**src/rtl/clkdiv_pkg.sv**
```systemverilog
// ==== clkdiv_pkg : shared FSM encoding and ratio limits for clkdiv_ratio_ctrl ====
// ==== Rev 1.0 ====
`default_nettype none

package clkdiv_pkg;

    typedef enum logic [2:0] {
        ST_INIT     = 3'd0,
        ST_IDLE     = 3'd1,
        ST_WAIT_LOW = 3'd2,
        ST_HOLD     = 3'd3,
        ST_ACK      = 3'd4
    } state_e;

    localparam int MIN_RATIO = 2;

endpackage

`default_nettype wire

```
**src/rtl/clkdiv_rr_arb.sv**
```systemverilog
// ==== clkdiv_rr_arb : combinational round-robin pick, lowest index at/after ptr_i ====
// ==== Rev 1.0 ====
`default_nettype none

module clkdiv_rr_arb #(
    parameter int NREQ  = 4,
    parameter int PTR_W = 2
) (
    input  logic [NREQ-1:0]  req_i,
    input  logic [PTR_W-1:0] ptr_i,
    output logic [NREQ-1:0]  winner_o,
    output logic             valid_o
);

    logic [NREQ-1:0] w_rot;
    logic [NREQ-1:0] w_pick;
    logic [PTR_W:0]  w_rshift;

    // Rotate so the pointer slot sits at bit 0, pick the lowest set bit, rotate back.
    assign w_rot    = NREQ'({req_i, req_i} >> ptr_i);
    assign w_rshift = (PTR_W + 1)'(NREQ) - {1'b0, ptr_i};

    always_comb begin
        w_pick = '0;
        for (int i = NREQ - 1; i >= 0; i--) begin
            if (w_rot[i]) begin
                w_pick    = '0;
                w_pick[i] = 1'b1;
            end
        end
    end

    assign winner_o = NREQ'({w_pick, w_pick} >> w_rshift);
    assign valid_o  = |req_i;

endmodule

`default_nettype wire

```
**src/rtl/clkdiv_ratio_ctrl.sv**
```systemverilog
// ==== clkdiv_ratio_ctrl : arbitrated, glitch-safe ratio changes for a shared divider ====
// ==== Rev 1.0 -- optional macro CLKDIV_CTRL_SAME_SKIP_EN skips reloads of an unchanged ratio ====
`default_nettype none

module clkdiv_ratio_ctrl
    import clkdiv_pkg::*;
#(
    parameter int NREQ          = 4,
    parameter int RATIO_W       = 32,
    parameter int DEFAULT_RATIO = 2,
    parameter int SETTLE_CYC    = 2
) (
    input  logic                      clk_in,
    input  logic                      reset_n,
    input  logic [NREQ-1:0]           req,
    input  logic [NREQ*RATIO_W-1:0]   req_ratio,
    input  logic                      div_clk,
    output logic                      div_reset,
    output logic [RATIO_W-1:0]        div_ratio,
    output logic [NREQ-1:0]           grant,
    output logic                      err,
    output logic                      busy
);

    localparam int PTR_W = $clog2(NREQ);
    localparam int CNT_W = $clog2(SETTLE_CYC + 1);

    state_e               state_q, state_d;
    logic [PTR_W-1:0]     ptr_q, ptr_d;
    logic [NREQ-1:0]      win_q, win_d;
    logic [RATIO_W-1:0]   ratio_q, ratio_d;
    logic [CNT_W-1:0]     cnt_q, cnt_d;
    logic                 div_reset_q, div_reset_d;
    logic [RATIO_W-1:0]   div_ratio_q, div_ratio_d;
    logic [NREQ-1:0]      grant_q, grant_d;
    logic                 err_q, err_d;
    logic                 busy_q, busy_d;

    logic [NREQ-1:0]      w_arb_win;
    logic                 w_arb_valid;
    logic [RATIO_W-1:0]   w_sel_ratio;
    logic [RATIO_W-1:0]   w_sel_even;
    logic [PTR_W-1:0]     w_win_idx;
    logic [PTR_W-1:0]     w_ptr_next;

    clkdiv_rr_arb #(
        .NREQ  (NREQ),
        .PTR_W (PTR_W)
    ) u_arb (
        .req_i    (req),
        .ptr_i    (ptr_q),
        .winner_o (w_arb_win),
        .valid_o  (w_arb_valid)
    );

    always_comb begin
        w_sel_ratio = '0;
        for (int i = 0; i < NREQ; i++) begin
            if (w_arb_win[i]) w_sel_ratio = req_ratio[i*RATIO_W +: RATIO_W];
        end
    end

    // The divider halves the ratio internally, so only even values are ever loaded.
    assign w_sel_even = {w_sel_ratio[RATIO_W-1:1], 1'b0};

    always_comb begin
        w_win_idx = '0;
        for (int i = 0; i < NREQ; i++) begin
            if (win_q[i]) w_win_idx = PTR_W'(i);
        end
    end

    assign w_ptr_next = (w_win_idx == PTR_W'(NREQ - 1)) ? '0 : w_win_idx + PTR_W'(1);

    always_comb begin
        state_d     = state_q;
        ptr_d       = ptr_q;
        win_d       = win_q;
        ratio_d     = ratio_q;
        cnt_d       = cnt_q;
        div_reset_d = div_reset_q;
        div_ratio_d = div_ratio_q;
        grant_d     = '0;
        err_d       = 1'b0;
        unique case (state_q)
            ST_INIT: begin
                state_d     = ST_IDLE;
                div_reset_d = 1'b0;
            end
            ST_IDLE: begin
                if (w_arb_valid) begin
                    win_d   = w_arb_win;
                    ratio_d = w_sel_even;
                    if (w_sel_ratio < RATIO_W'(MIN_RATIO)) begin
                        state_d = ST_ACK;
                        grant_d = w_arb_win;
                        err_d   = 1'b1;
                    end
`ifdef CLKDIV_CTRL_SAME_SKIP_EN
                    else if (w_sel_even == div_ratio_q) begin
                        state_d = ST_ACK;
                        grant_d = w_arb_win;
                    end
`endif
                    else begin
                        state_d = ST_WAIT_LOW;
                    end
                end
            end
            ST_WAIT_LOW: begin
                // Only touch the divider while its output is low so no runt pulse escapes.
                if (!div_clk) begin
                    state_d     = ST_HOLD;
                    div_reset_d = 1'b1;
                    div_ratio_d = ratio_q;
                    cnt_d       = CNT_W'(SETTLE_CYC - 1);
                end
            end
            ST_HOLD: begin
                if (cnt_q == '0) begin
                    state_d     = ST_ACK;
                    div_reset_d = 1'b0;
                    grant_d     = win_q;
                end else begin
                    cnt_d = cnt_q - CNT_W'(1);
                end
            end
            ST_ACK: begin
                state_d = ST_IDLE;
                ptr_d   = w_ptr_next;
            end
            default: state_d = ST_INIT;
        endcase
        busy_d = (state_d != ST_IDLE);
    end

    always_ff @(posedge clk_in or negedge reset_n) begin
        if (!reset_n) begin
            state_q     <= ST_INIT;
            ptr_q       <= '0;
            win_q       <= '0;
            ratio_q     <= RATIO_W'(DEFAULT_RATIO);
            cnt_q       <= '0;
            div_reset_q <= 1'b1;
            div_ratio_q <= RATIO_W'(DEFAULT_RATIO);
            grant_q     <= '0;
            err_q       <= 1'b0;
            busy_q      <= 1'b1;
        end else begin
            state_q     <= state_d;
            ptr_q       <= ptr_d;
            win_q       <= win_d;
            ratio_q     <= ratio_d;
            cnt_q       <= cnt_d;
            div_reset_q <= div_reset_d;
            div_ratio_q <= div_ratio_d;
            grant_q     <= grant_d;
            err_q       <= err_d;
            busy_q      <= busy_d;
        end
    end

    assign div_reset = div_reset_q;
    assign div_ratio = div_ratio_q;
    assign grant     = grant_q;
    assign err       = err_q;
    assign busy      = busy_q;

endmodule

`default_nettype wire

```
**config.mk**
```make
export PLATFORM = asap7
export DESIGN_NAME = clkdiv_ratio_ctrl
export DESIGN_NICKNAME = d
export VERILOG_FILES = /design/src/rtl/clkdiv_pkg.sv /design/src/rtl/clkdiv_rr_arb.sv /design/src/rtl/clkdiv_ratio_ctrl.sv
export SDC_FILE = /design/constraint.sdc
export NUM_CORES = 1
export LEC_CHECK = 0
export BUFFER_PORTS_ARGS = -buffer_cell BUFx2_ASAP7_75t_R
export CORE_ASPECT_RATIO = 1.2
export CORE_MARGIN = 1.5
export CORE_UTILIZATION = 50
export CORNER = BC
export DETAILED_ROUTE_END_ITERATION = 12
export PLACE_DENSITY = 0.78
export SLEW_MARGIN = 20
export SYNTH_ARGS = -nofsm -noshare
export SYNTH_HDL_FRONTEND = slang
export SYNTH_HIERARCHICAL = 1
export SYNTH_MINIMUM_KEEP_SIZE = 0
export SYNTH_SLANG_ARGS = --single-unit
```
**constraint.sdc**
```tcl
# times in ps, capacitances in fF
create_clock -name clk_in -period 420 [get_ports clk_in]
set_clock_uncertainty 15 [all_clocks]
set_input_delay 21 -clock clk_in [delete_from_list [all_inputs] [get_ports clk_in]]
set_output_delay 21 -clock clk_in [all_outputs]
set_load 2 [all_outputs]
```
**asap7_excerpts/config.mk**
```make
# Excerpt of asap7/config.mk
# The design's config.mk overrides what is set with ?=.
export DONT_USE_CELLS          = *x1p*_ASAP7* *xp*_ASAP7*
export DONT_USE_CELLS          += SDF* ICG*
export PLACE_DENSITY ?= 0.60
export MIN_ROUTING_LAYER       ?= M2
export MIN_CLK_ROUTING_LAYER   ?= M4
export MAX_ROUTING_LAYER       ?= M7
```
**asap7_excerpts/tech.lef**
```lef
# Excerpt of asap7/lef/asap7_tech_1x_201209.lef
LAYER M2
  TYPE ROUTING ;
  DIRECTION HORIZONTAL ;
  WIDTH 0.018 ;
  PITCH 0.045 0.036 ;
END M2
LAYER M3
  TYPE ROUTING ;
  DIRECTION VERTICAL ;
  PITCH 0.036 ;
  WIDTH 0.018 ;
END M3
LAYER M4
  TYPE ROUTING ;
  DIRECTION HORIZONTAL ;
  PITCH 0.048 ;
  WIDTH 0.024 ;
END M4
LAYER M5
  TYPE ROUTING ;
  DIRECTION VERTICAL ;
  PITCH 0.048 ;
  WIDTH 0.024 ;
END M5
LAYER M6
  TYPE ROUTING ;
  DIRECTION HORIZONTAL ;
  PITCH 0.064 ;
  WIDTH 0.032 ;
END M6
LAYER M7
  TYPE ROUTING ;
  DIRECTION VERTICAL ;
  PITCH 0.064 ;
  WIDTH 0.032 ;
  TYPE ROUTING ;
  DIRECTION VERTICAL ;
END M7
# Excerpt of asap7/lef/asap7sc7p5t_28_R_1x_220121a.lef
SITE asap7sc7p5t
  CLASS CORE ;
  SIZE 0.054 BY 0.270 ;
END asap7sc7p5t
```
**asap7_excerpts/setRC.tcl**
```tcl
# Excerpt of asap7/setRC.tcl
# kohm/um and fF/um, for estimates until the routed wires are extracted.
set_layer_rc -layer M2 -resistance 4.62311E-02 -capacitance 1.84542E-01
set_layer_rc -layer M3 -resistance 3.63251E-02 -capacitance 1.53955E-01
set_layer_rc -layer M4 -resistance 2.03083E-02 -capacitance 1.89434E-01
set_layer_rc -layer M5 -resistance 1.93005E-02 -capacitance 1.71593E-01
set_layer_rc -layer M6 -resistance 1.18619E-02 -capacitance 1.76146E-01
set_layer_rc -layer M7 -resistance 1.25311E-02 -capacitance 1.47030E-01
set_wire_rc -signal -resistance 3.23151E-02 -capacitance 1.73323E-01
set_wire_rc -clock -resistance 5.13971E-02 -capacitance 1.44549E-01
```
**asap7_excerpts/cells.lib**
```liberty
/* Excerpt of the cell library that the flow read, with its values unchanged. It holds, for a
   selection of cell families, the type with the most total area after synthesis of run 1. Some
   cells of the worst setup path after layout of run 1 are included. Some of that path's arcs have
   their delay table, in full. Units and nominal conditions, the same in each file, are given once.
   Everything else is left out. */
/* asap7/lib/NLDM/asap7sc7p5t_AO_RVT_FF_nldm_211120.lib.gz */
library (asap7sc7p5t_AO_RVT_FF_nldm_211120) {
  delay_model : table_lookup;
  capacitive_load_unit (1,ff);
  leakage_power_unit : "1pW";
  time_unit : "1ps";
  voltage_unit : "1V";
  nom_temperature : 0;
  nom_voltage : 0.77;
  operating_conditions (PVT_0P77V_0C) {
    process : 1;
    temperature : 0;
    voltage : 0.77;
  }
  cell (AO21x1_ASAP7_75t_R) {
    area : 0.08748;
    leakage_power () {
      value : 82.0151;
    }
    pin (Y) {
      direction : output;
      function : "(A1 * A2) + (B)";
    }
    pin (A1) {
      direction : input;
      capacitance : 0.620008;
    }
    pin (A2) {
      direction : input;
      capacitance : 0.634173;
    }
    pin (B) {
      direction : input;
      capacitance : 0.634463;
    }
  }
}
/* asap7/lib/NLDM/asap7sc7p5t_INVBUF_RVT_FF_nldm_220122.lib.gz */
library (asap7sc7p5t_INVBUF_RVT_FF_nldm_211120) {
  lu_table_template (delay_template_7x7_x1) {
    variable_1 : input_net_transition;
    variable_2 : total_output_net_capacitance;
  }
  cell (INVx1_ASAP7_75t_R) {
    area : 0.04374;
    leakage_power () {
      value : 32.6162;
    }
    pin (Y) {
      direction : output;
      function : "!A";
      timing () {
        related_pin : "A";
        timing_sense : negative_unate;
        timing_type : combinational;
        cell_rise (delay_template_7x7_x1) {
          index_1 ("5, 10, 20, 40, 80, 160, 320");
          index_2 ("0.72, 1.44, 2.88, 5.76, 11.52, 23.04, 46.08");
          values ( \
            "5.14806, 7.10554, 10.9386, 18.4988, 33.611, 63.8098, 124.057", \
            "6.61307, 8.77241, 12.5882, 20.1878, 35.2695, 65.3812, 125.717", \
            "8.68634, 11.5546, 16.0743, 23.6779, 38.7117, 68.7532, 129.057", \
            "11.5826, 15.3862, 21.4407, 30.6086, 45.8807, 76.0423, 136.01", \
            "15.5679, 20.7902, 28.861, 41.2033, 59.6935, 89.9615, 149.886", \
            "21.3729, 28.3053, 39.0587, 55.8996, 80.5968, 117.616, 178.899", \
            "30.1036, 39.2435, 53.6985, 75.924, 109.691, 159.007, 233.942" \
          );
        }
      }
    }
    pin (A) {
      direction : input;
      capacitance : 0.683716;
    }
  }
}
/* asap7/lib/NLDM/asap7sc7p5t_OA_RVT_FF_nldm_211120.lib.gz */
library (asap7sc7p5t_OA_RVT_FF_nldm_211120) {
  cell (OA21x2_ASAP7_75t_R) {
    area : 0.10206;
    leakage_power () {
      value : 118.393;
    }
    pin (Y) {
      direction : output;
      function : "(A1 * B) + (A2 * B)";
    }
    pin (A1) {
      direction : input;
      capacitance : 0.618357;
    }
    pin (A2) {
      direction : input;
      capacitance : 0.64849;
    }
    pin (B) {
      direction : input;
      capacitance : 0.636321;
    }
  }
}
/* asap7/lib/NLDM/asap7sc7p5t_SIMPLE_RVT_FF_nldm_211120.lib.gz */
library (asap7sc7p5t_SIMPLE_RVT_FF_nldm_250407) {
  lu_table_template (delay_template_7x7) {
    variable_1 : input_net_transition;
    variable_2 : total_output_net_capacitance;
  }
  cell (AND5x1_ASAP7_75t_R) {
    area : 0.11664;
    pin (Y) {
      direction : output;
      function : "(A * B * C * D * E)";
      timing () {
        related_pin : "D";
        timing_sense : positive_unate;
        timing_type : combinational;
        cell_rise (delay_template_7x7) {
          index_1 ("5, 10, 20, 40, 80, 160, 320");
          index_2 ("5.76, 11.52, 23.04, 46.08, 92.16, 184.32, 368.64");
          values ( \
            "42.9185, 58.836, 89.3039, 149.713, 270.381, 511.611, 994.218", \
            "43.6827, 59.6158, 90.0994, 150.503, 271.18, 512.439, 995.012", \
            "45.0067, 60.9195, 91.405, 151.814, 272.504, 513.751, 996.309", \
            "47.126, 63.0928, 93.5832, 153.995, 274.685, 515.939, 998.502", \
            "50.1902, 66.3245, 96.971, 157.379, 278.068, 519.279, 1001.85", \
            "54.5747, 70.8644, 101.591, 162.296, 282.972, 524.229, 1006.7", \
            "60.6272, 77.1725, 108.086, 168.774, 289.742, 531.013, 1013.56" \
          );
        }
      }
    }
    pin (A) {
      direction : input;
      capacitance : 0.565781;
    }
    pin (B) {
      direction : input;
      capacitance : 0.521039;
    }
    pin (C) {
      direction : input;
      capacitance : 0.519626;
    }
    pin (D) {
      direction : input;
      capacitance : 0.519304;
    }
    pin (E) {
      direction : input;
      capacitance : 0.560405;
    }
  }
  cell (NAND2x1_ASAP7_75t_R) {
    area : 0.08748;
    cell_leakage_power : 73.0228;
    leakage_power () {
      value : 73.0228;
    }
    pin (Y) {
      direction : output;
      function : "(!A) + (!B)";
    }
    pin (A) {
      direction : input;
      capacitance : 1.07898;
    }
    pin (B) {
      direction : input;
      capacitance : 1.08055;
    }
  }
}
/* asap7/lib/NLDM/asap7sc7p5t_SEQ_RVT_FF_nldm_220123.lib */
library (asap7sc7p5t_SEQ_RVT_FF_nldm_220123) {
  cell (DFFASRHQNx1_ASAP7_75t_R) {
    area : 0.37908;
    leakage_power () {
      value : 190.671;
    }
    pin (QN) {
      direction : output;
      function : "IQN";
    }
    pin (CLK) {
      direction : input;
      capacitance : 0.503152;
    }
    pin (D) {
      direction : input;
      capacitance : 0.623429;
    }
    pin (RESETN) {
      direction : input;
      capacitance : 0.802909;
    }
    pin (SETN) {
      direction : input;
      capacitance : 1.16446;
    }
    ff (IQN,IQNN) {
      clear : "!SETN";
      clocked_on : "CLK";
      next_state : "!D";
      preset : "!RESETN";
    }
  }
}
```
Use of the excerpt's cells after synthesis of run 1:

Instances and area
* DFFASRHQNx1: number 80, area of all instances 30.326 µm²
* NAND2x1: number 78, area of all instances 6.823 µm²
* OA21x2: number 51, area of all instances 5.205 µm²
* INVx1: number 92, area of all instances 4.024 µm²
* AO21x1: number 45, area of all instances 3.937 µm²
* AND5x1: number 3, area of all instances 0.350 µm²
* other types (32): number 227, area of all instances 25.194 µm²
* total: number 576, area of all instances 75.860 µm²

Cell delays on the worst setup path of the routed design of run 1:

Loads are pin plus wire capacitance. Wire resistance can move a delay away from a plain table lookup.

* path kind: register -> register
* clock arrival at the launching flip-flop: 46.8 ps

Arcs
* DFFASRHQNx1: timing arc CLK to QN, edge in and out rise to fall, wire delay to the input 0.0 ps, slew at the input 18.4 ps, fanout 1, load capacitance 0.75 fF, cell delay 40.5 ps
* INVx1: timing arc A to Y, edge in and out fall to rise, wire delay to the input 0.1 ps, slew at the input 14.3 ps, fanout 8, load capacitance 9.49 fF, cell delay 30.9 ps
* OAI21x1: timing arc B to Y, edge in and out rise to fall, wire delay to the input 0.9 ps, slew at the input 60.8 ps, fanout 1, load capacitance 0.72 fF, cell delay 13.7 ps
* OA211x2: timing arc B to Y, edge in and out fall to fall, wire delay to the input 0.1 ps, slew at the input 16.6 ps, fanout 18, load capacitance 15.34 fF, cell delay 46.3 ps
* BUFx3: timing arc A to Y, edge in and out fall to fall, wire delay to the input 2.7 ps, slew at the input 50.1 ps, fanout 17, load capacitance 15.14 fF, cell delay 33.7 ps
* NAND2x1: timing arc A to Y, edge in and out fall to rise, wire delay to the input 3.5 ps, slew at the input 33.4 ps, fanout 1, load capacitance 0.67 fF, cell delay 14.9 ps
* OA211x2: timing arc B to Y, edge in and out rise to rise, wire delay to the input 0.1 ps, slew at the input 15.1 ps, fanout 2, load capacitance 2.56 fF, cell delay 24.1 ps
* OA33x2: timing arc B3 to Y, edge in and out rise to rise, wire delay to the input 0.4 ps, slew at the input 14.4 ps, fanout 1, load capacitance 0.88 fF, cell delay 19.8 ps
* AND5x1: timing arc D to Y, edge in and out rise to rise, wire delay to the input 0.1 ps, slew at the input 7.8 ps, fanout 1, load capacitance 1.80 fF, cell delay 32.3 ps
* AND5x2: timing arc E to Y, edge in and out rise to rise, wire delay to the input 0.3 ps, slew at the input 18.2 ps, fanout 3, load capacitance 3.34 fF, cell delay 33.8 ps
* AND2x4: timing arc A to Y, edge in and out rise to rise, wire delay to the input 0.3 ps, slew at the input 17.8 ps, fanout 5, load capacitance 4.53 fF, cell delay 17.3 ps
* AO22x2: timing arc A2 to Y, edge in and out rise to rise, wire delay to the input 1.2 ps, slew at the input 12.4 ps, fanout 1, load capacitance 0.78 fF, cell delay 17.8 ps

* data arrival time: 381.7 ps
* required time: 440.4 ps
* setup slack: 58.7 ps

==> results.cfg, run 1 <==
[drt]
drtAntennaViolNets = 0
drcViolationCount = 0
wl_per_cell_um = 1.90
via_per_inst = 6.42
dr_total_vias = 6266
drtIter0Drc = 117
dr.pass1.iters = 4
wl_um = 1860

[critical_path]
critPathRequiredTime_ps = 440
path_class = flop to flop
max_stage_delay_ps = 46
reg2reg_from = ptr_q[1]$_DFFE_PN0P_
worstSetupEndpointType = flop
cp_top_family = compound AO/OA/AOI/OAI gates
cp-startpoint = ptr_q[1]$_DFFE_PN0P_
cp_cell_sequence = INVx1 -> OAI21x1 -> OA211x2 -> BUFx3 -> NAND2x1 -> OA211x2 -> OA33x2 -> AND5x1 -> AND5x2 -> AND2x4 -> AO22x2
crit_fanout = 18
cp.arrival_ps = 382
slowest_stage = OA211x2
crit_path_frequent_cell = OA211x2
crit_buf_inv = 2
r2r_setup_slack_ps = 59
worst_setup_path_start_kind = flop

[global_routing]
grtUsageTotal_pct = 9.67
grt_pass1_vias = 6096
grt_max_degree = 54
overflow = 0
grt_pass1_wl_um = 2910

[sta]
setup_viol = 0
slew_viol_final = 0
hold_ws_ps = 1.32
fin_crit_sh_pct = 86.0
max_freq_mhz = 2770
setup-tns-final_ps = 0
post-route-min-period_ps = 361
rsz0062_at_grt = false
worstMarginPinSlew_ps = 193
fin_ws_ps = 58.7
max_slew_margin_pct = 39.8
hold_viol = 0

[floorplanning]
core_area_um2 = 149
die_area_um2 = 235
top_level_ports = 174
die_h_um = 16.5
dieWidth_um = 14.2
initial_utilization_pct = 51.1
row_count = 49

[final_layout]
fillers = 801
drive_gt1_share_pct = 44.4
fin_util_pct = 66.1
design_area_um2 = 98.2
fin_cells = 976
area_growth_pct = 29.5
antenna_cells = 0
finalNetCount = 1008

[clock_tree]
postCtsHoldBufs = 75
numCtsBuffers = 9
cts_tree = built
root_buffer = BUFx4
clockBufferDepth = 2
clkTransAtPathRegs_ps = 19
cts_setup_buffers = 0
clk_latency_ps = 48
cts.sinks = 80
cts-resized-gates = 0
htree_levels = 3

[placement]
dpl.cell_count = 885
portBuffers = 168
hpwlAfterDp_um = 1470
pre_cts_ws_ps = 65.1
dpl_cell_area_um2 = 91.1
place.gp.congestion = 0.550

[synth]
ys_types = 38
synthFlopType = DFFASRHQNx1
yosysSeqAreaShare_pct = 40.0
ys_warn_count = 33
syn_inst = 576
syn_avg_cell_area_um2 = 0.132
ys_seq_elements = 80
async_flop_share_pct = 100
syn-cell-area_um2 = 75.9

[run_status]
status = complete, no violations

[worst_hold_path]
hold_class = input pin to flop
hold_start = req_ratio[101]

[power]
vdd_drop_max_mv = 8.81
p_per_area_nw_per_um2 = 18500
power.leakage_nw = 48.3
p_total_mw = 1.81

[run]
maxCapViolations = 0
worst min-delay path, delay by kind of cell:
kind / cells / cell delay, ps
buf+inv: 3 / 31
compound gates: 2 / 25
cell usage in the layout (no fill, tap or decap), drive strengths merged, types with 7 or more instances in the layout:
cell type and instances:
AO221 15, AND2 33, AOI22 10, AND3 14, OAI21 8, NOR2 21
NAND2 78, BUF 262, OA21 51, DFFASRHQN 80, AO22 7, OA211 24
AOI21 18, AO21 45, TIEHI 80, INV 100
cell families (layout without fill, tap and decap cells):
kind of cell	count (synthesis)	in the layout	share of synthesized area, %
and+or+nand+nor	165	165	20.4
buffers and inverters	139	362	11.0
other	2	81	0.115
AOI/OAI and AO/OA	190	190	28.5
DFF	80	80	40.0
sequential cells by signal, summed over array words and instances, names as in the netlist:
name and cells:
ptr_q 2, err 1, ratio_q 31, div_ratio 31, grant 4, state_q 3
busy 1, win_q 4, cnt_q 2, div_reset 1
path summary, 6_finish.rpt:
path / endpoint / depth (start not counted)
max: grant[3]$_DFF_PN0_ / 11
min: ratio_q[5]$_DFFE_PN0P_ / 5
max reg2reg: grant[3]$_DFF_PN0_ / 11
min reg2reg: ratio_q[11]$_DFFE_PN0P_ / 1
max in group asynchronous: div_ratio[5]$_DFFE_PN0P_ / 3
min in group asynchronous: ratio_q[12]$_DFFE_PN0P_ / 2
cell type report:
class | instances | area (um^2) | area share (%)
Tie cell | 81 | 3.54 | 3.61
Timing Repair Buffer | 251 | 18.5 | 18.8
Tap cell | 98 | 2.86 | 2.91
Clock inverter | 5 | 0.452 | 0.460
Sequential cell | 80 | 30.3 | 30.9
Multi-Input combinational cell | 355 | 37.1 | 37.8
Inverter | 95 | 4.21 | 4.29
Clock buffer | 11 | 1.22 | 1.25
routing by layer:
layer  vias up  track usage [%]  wire [um]
M7           -                0          0
M6           0                0          0
M5           0             4.44        134
M4         104             4.56        250
M3         442             19.2        870
M2        3284             19.4        600
M1        2436                -          -
power breakdown:
| group | internal, mW | switching, mW | leakage [nW] |
|---|---|---|---|
| Combinational | 0.533 | 0.532 | 37.5 |
| Clock | 0.0783 | 0.105 | 1.30 |
| Sequential | 0.483 | 0.0806 | 9.41 |
| Total | 1.09 | 0.718 | 48.3 |
synthesized netlist by cell type, types with 10 or more instances:
master       instances  area share [%]
AO21x1              45             5.2
AOI22x1             10             1.9
AOI21x1             18             2.8
NAND2x1             78             9.0
AND3x1              14             1.6
BUFx2               27             2.6
AND2x2              32             3.7
NOR2x1              19             2.2
OA21x2              51             6.9
AO221x1             15             2.9
INVx1               92             5.3
DFFASRHQNx1         80              40
OA211x2             24             3.7
Note: power is estimated with default switching activity, not from simulation.
==> run 2: changes to the inputs <==
--- a/config.mk
+++ b/config.mk
@@ -5,13 +5,14 @@
 export SDC_FILE = /design/constraint.sdc
 export NUM_CORES = 1
 export LEC_CHECK = 0
-export BUFFER_PORTS_ARGS = -buffer_cell BUFx2_ASAP7_75t_R
 export CORE_ASPECT_RATIO = 1.2
 export CORE_MARGIN = 1.5
-export CORE_UTILIZATION = 50
+export CORE_UTILIZATION = 55
 export CORNER = BC
+export CTS_CLUSTER_DIAMETER = 30
 export DETAILED_ROUTE_END_ITERATION = 12
-export PLACE_DENSITY = 0.78
+export DONT_BUFFER_PORTS = 1
+export PLACE_DENSITY = 0.73
 export SLEW_MARGIN = 20
 export SYNTH_ARGS = -nofsm -noshare
 export SYNTH_HDL_FRONTEND = slang
==> results.cfg, run 2 (synthesis results as in run 1) <==
[sta]
hold_viol = 0
setup_viol = 0
post-route-min-period_ps = 364
hold_ws_ps = 0.210
fin_crit_sh_pct = 86.8
setup-tns-final_ps = 0
slew_viol_final = 0
rsz0062_at_grt = false
worstMarginPinSlew_ps = 182
max_slew_margin_pct = 43.3
max_freq_mhz = 2740

[critical_path]
worst_setup_path_start_kind = flop
worstSetupEndpointType = flop
crit_fanout = 40
critPathRequiredTime_ps = 440
cp.arrival_ps = 384
path_class = flop to flop

[placement]
hpwlAfterDp_um = 1320
dpl_cell_area_um2 = 78.7
portBuffers = 0
place.gp.congestion = 0.572

[clock_tree]
numCtsBuffers = 9
htree_levels = 3
clk_latency_ps = 48
cts_setup_buffers = 0
clockBufferDepth = 2
cts_tree = built
cts.sinks = 80
clkTransAtPathRegs_ps = 20
root_buffer = BUFx4
postCtsHoldBufs = 127

[drt]
drcViolationCount = 0
via_per_inst = 6.96
drtIter0Drc = 238
wl_per_cell_um = 2.10
drtAntennaViolNets = 0
dr.pass1.iters = 4
dr_total_vias = 5955
wl_um = 1800

[global_routing]
grt_pass1_vias = 5504
gr-usage-m4_pct = 5.62
use_m2_pct = 20.0
grt_pass1_wl_um = 2780
grt_max_degree = 79
overflow = 0
grtUsageTotal_pct = 9.83
grt_use_m3_pct = 18.8
busiest_layer = M2

[final_layout]
area_growth_pct = 18.5
design_area_um2 = 89.9
final_common_cell = BUFx2
antenna_cells = 0
finalNetCount = 891
drive_gt1_share_pct = 35.9
fin_util_pct = 66.3
final_cell_mix = BUFx2 (125), INVx1 (92), DFFASRHQNx1 (80), TIEHIx1 (80), NAND2x1 (78)

[floorplanning]
die_area_um2 = 218
die_h_um = 15.9
top_level_ports = 174
dieWidth_um = 13.7
core_area_um2 = 136
row_count = 47
initial_utilization_pct = 55.9

[run_status]
status = complete, no violations

[run]
maxCapViolations = 0

[power]
power.leakage_nw = 43.5
p_total_mw = 1.82
vdd_drop_max_mv = 5.64
p_per_area_nw_per_um2 = 20200

[worst_hold_path]
hold_class = input pin to asynchronous set/reset pin
[run 2: changes by cell type in the layout (fill, tap and decap cells not counted)]
| cell | change |
|---|---|
| BUFx2 | -119 |
| BUFx8 | +3 |
| BUFx3 | -2 |
| BUFx6f | +1 |
| INVx3 | +1 |
| INVx4 | -1 |
[run 2: metrics by stage]
step | cells | worst slack (ps)
after global routing | 855 | 49.8
after floorplan | 655 | 99.2
after CTS | 855 | 62.3
after global placement | 712 | 66.4
after detailed placement | 712 | 64.6
final | 855 | 55.6
[run 2: report_power, final]
| group | internal (mW) | switching (mW) | leakage [nW] |
|---|---|---|---|
| Sequential | 0.483 | 0.0801 | 9.41 |
| Combinational | 0.535 | 0.530 | 32.7 |
| Clock | 0.0857 | 0.106 | 1.39 |
[run 2: critical path, stage by stage, from the launching register on]
cell and delay, ps:
DFFASRHQNx1 41, INVx1 30, OAI21x1 13, OA211x2 44
BUFx6f 32, NAND2x1 17, OA211x2 24, OA33x2 19
AND5x1 32, AND5x2 34, AND2x4 18, AO22x2 18
[run 2: worst paths after layout]
check | slack [ps] | from | cells past startpoint | to
setup / recovery | 56 | ptr_q[1]$_DFFE_PN0P_ | 11 | grant[1]$_DFF_PN0_
hold / removal | 0.2 | reset_n | 5 | busy$_DFF_PN1_
setup reg to reg | 56 | ptr_q[1]$_DFFE_PN0P_ | 11 | grant[1]$_DFF_PN0_
hold reg to reg | 26 | ratio_q[16]$_DFFE_PN0P_ | 1 | ratio_q[16]$_DFFE_PN0P_
max in group asynchronous | 316 | reset_n | 5 | ratio_q[1]$_DFFE_PN1P_
min in group clk_in | 1 | req_ratio[125] | 5 | ratio_q[29]$_DFFE_PN0P_
[run 2: per-layer routing]
metal	vias to the layer above	wire length (um)
M1	2202	-
M2	3124	591
M3	504	808
M4	125	274
M5	0	125
M6	0	0
M7	-	0
[run 2: final cells by class]
| cell class | count | area [um^2] |
|---|---|---|
| Clock buffer | 11 | 1.33 |
| Timing Repair Buffer | 134 | 10.2 |
| Inverter | 95 | 4.21 |
| Sequential cell | 80 | 30.3 |
| Tie cell | 81 | 3.54 |
| Fill cell | 694 | 45.8 |
| Tap cell | 94 | 2.74 |
| Multi-Input combinational cell | 355 | 37.1 |
| Clock inverter | 5 | 0.437 |
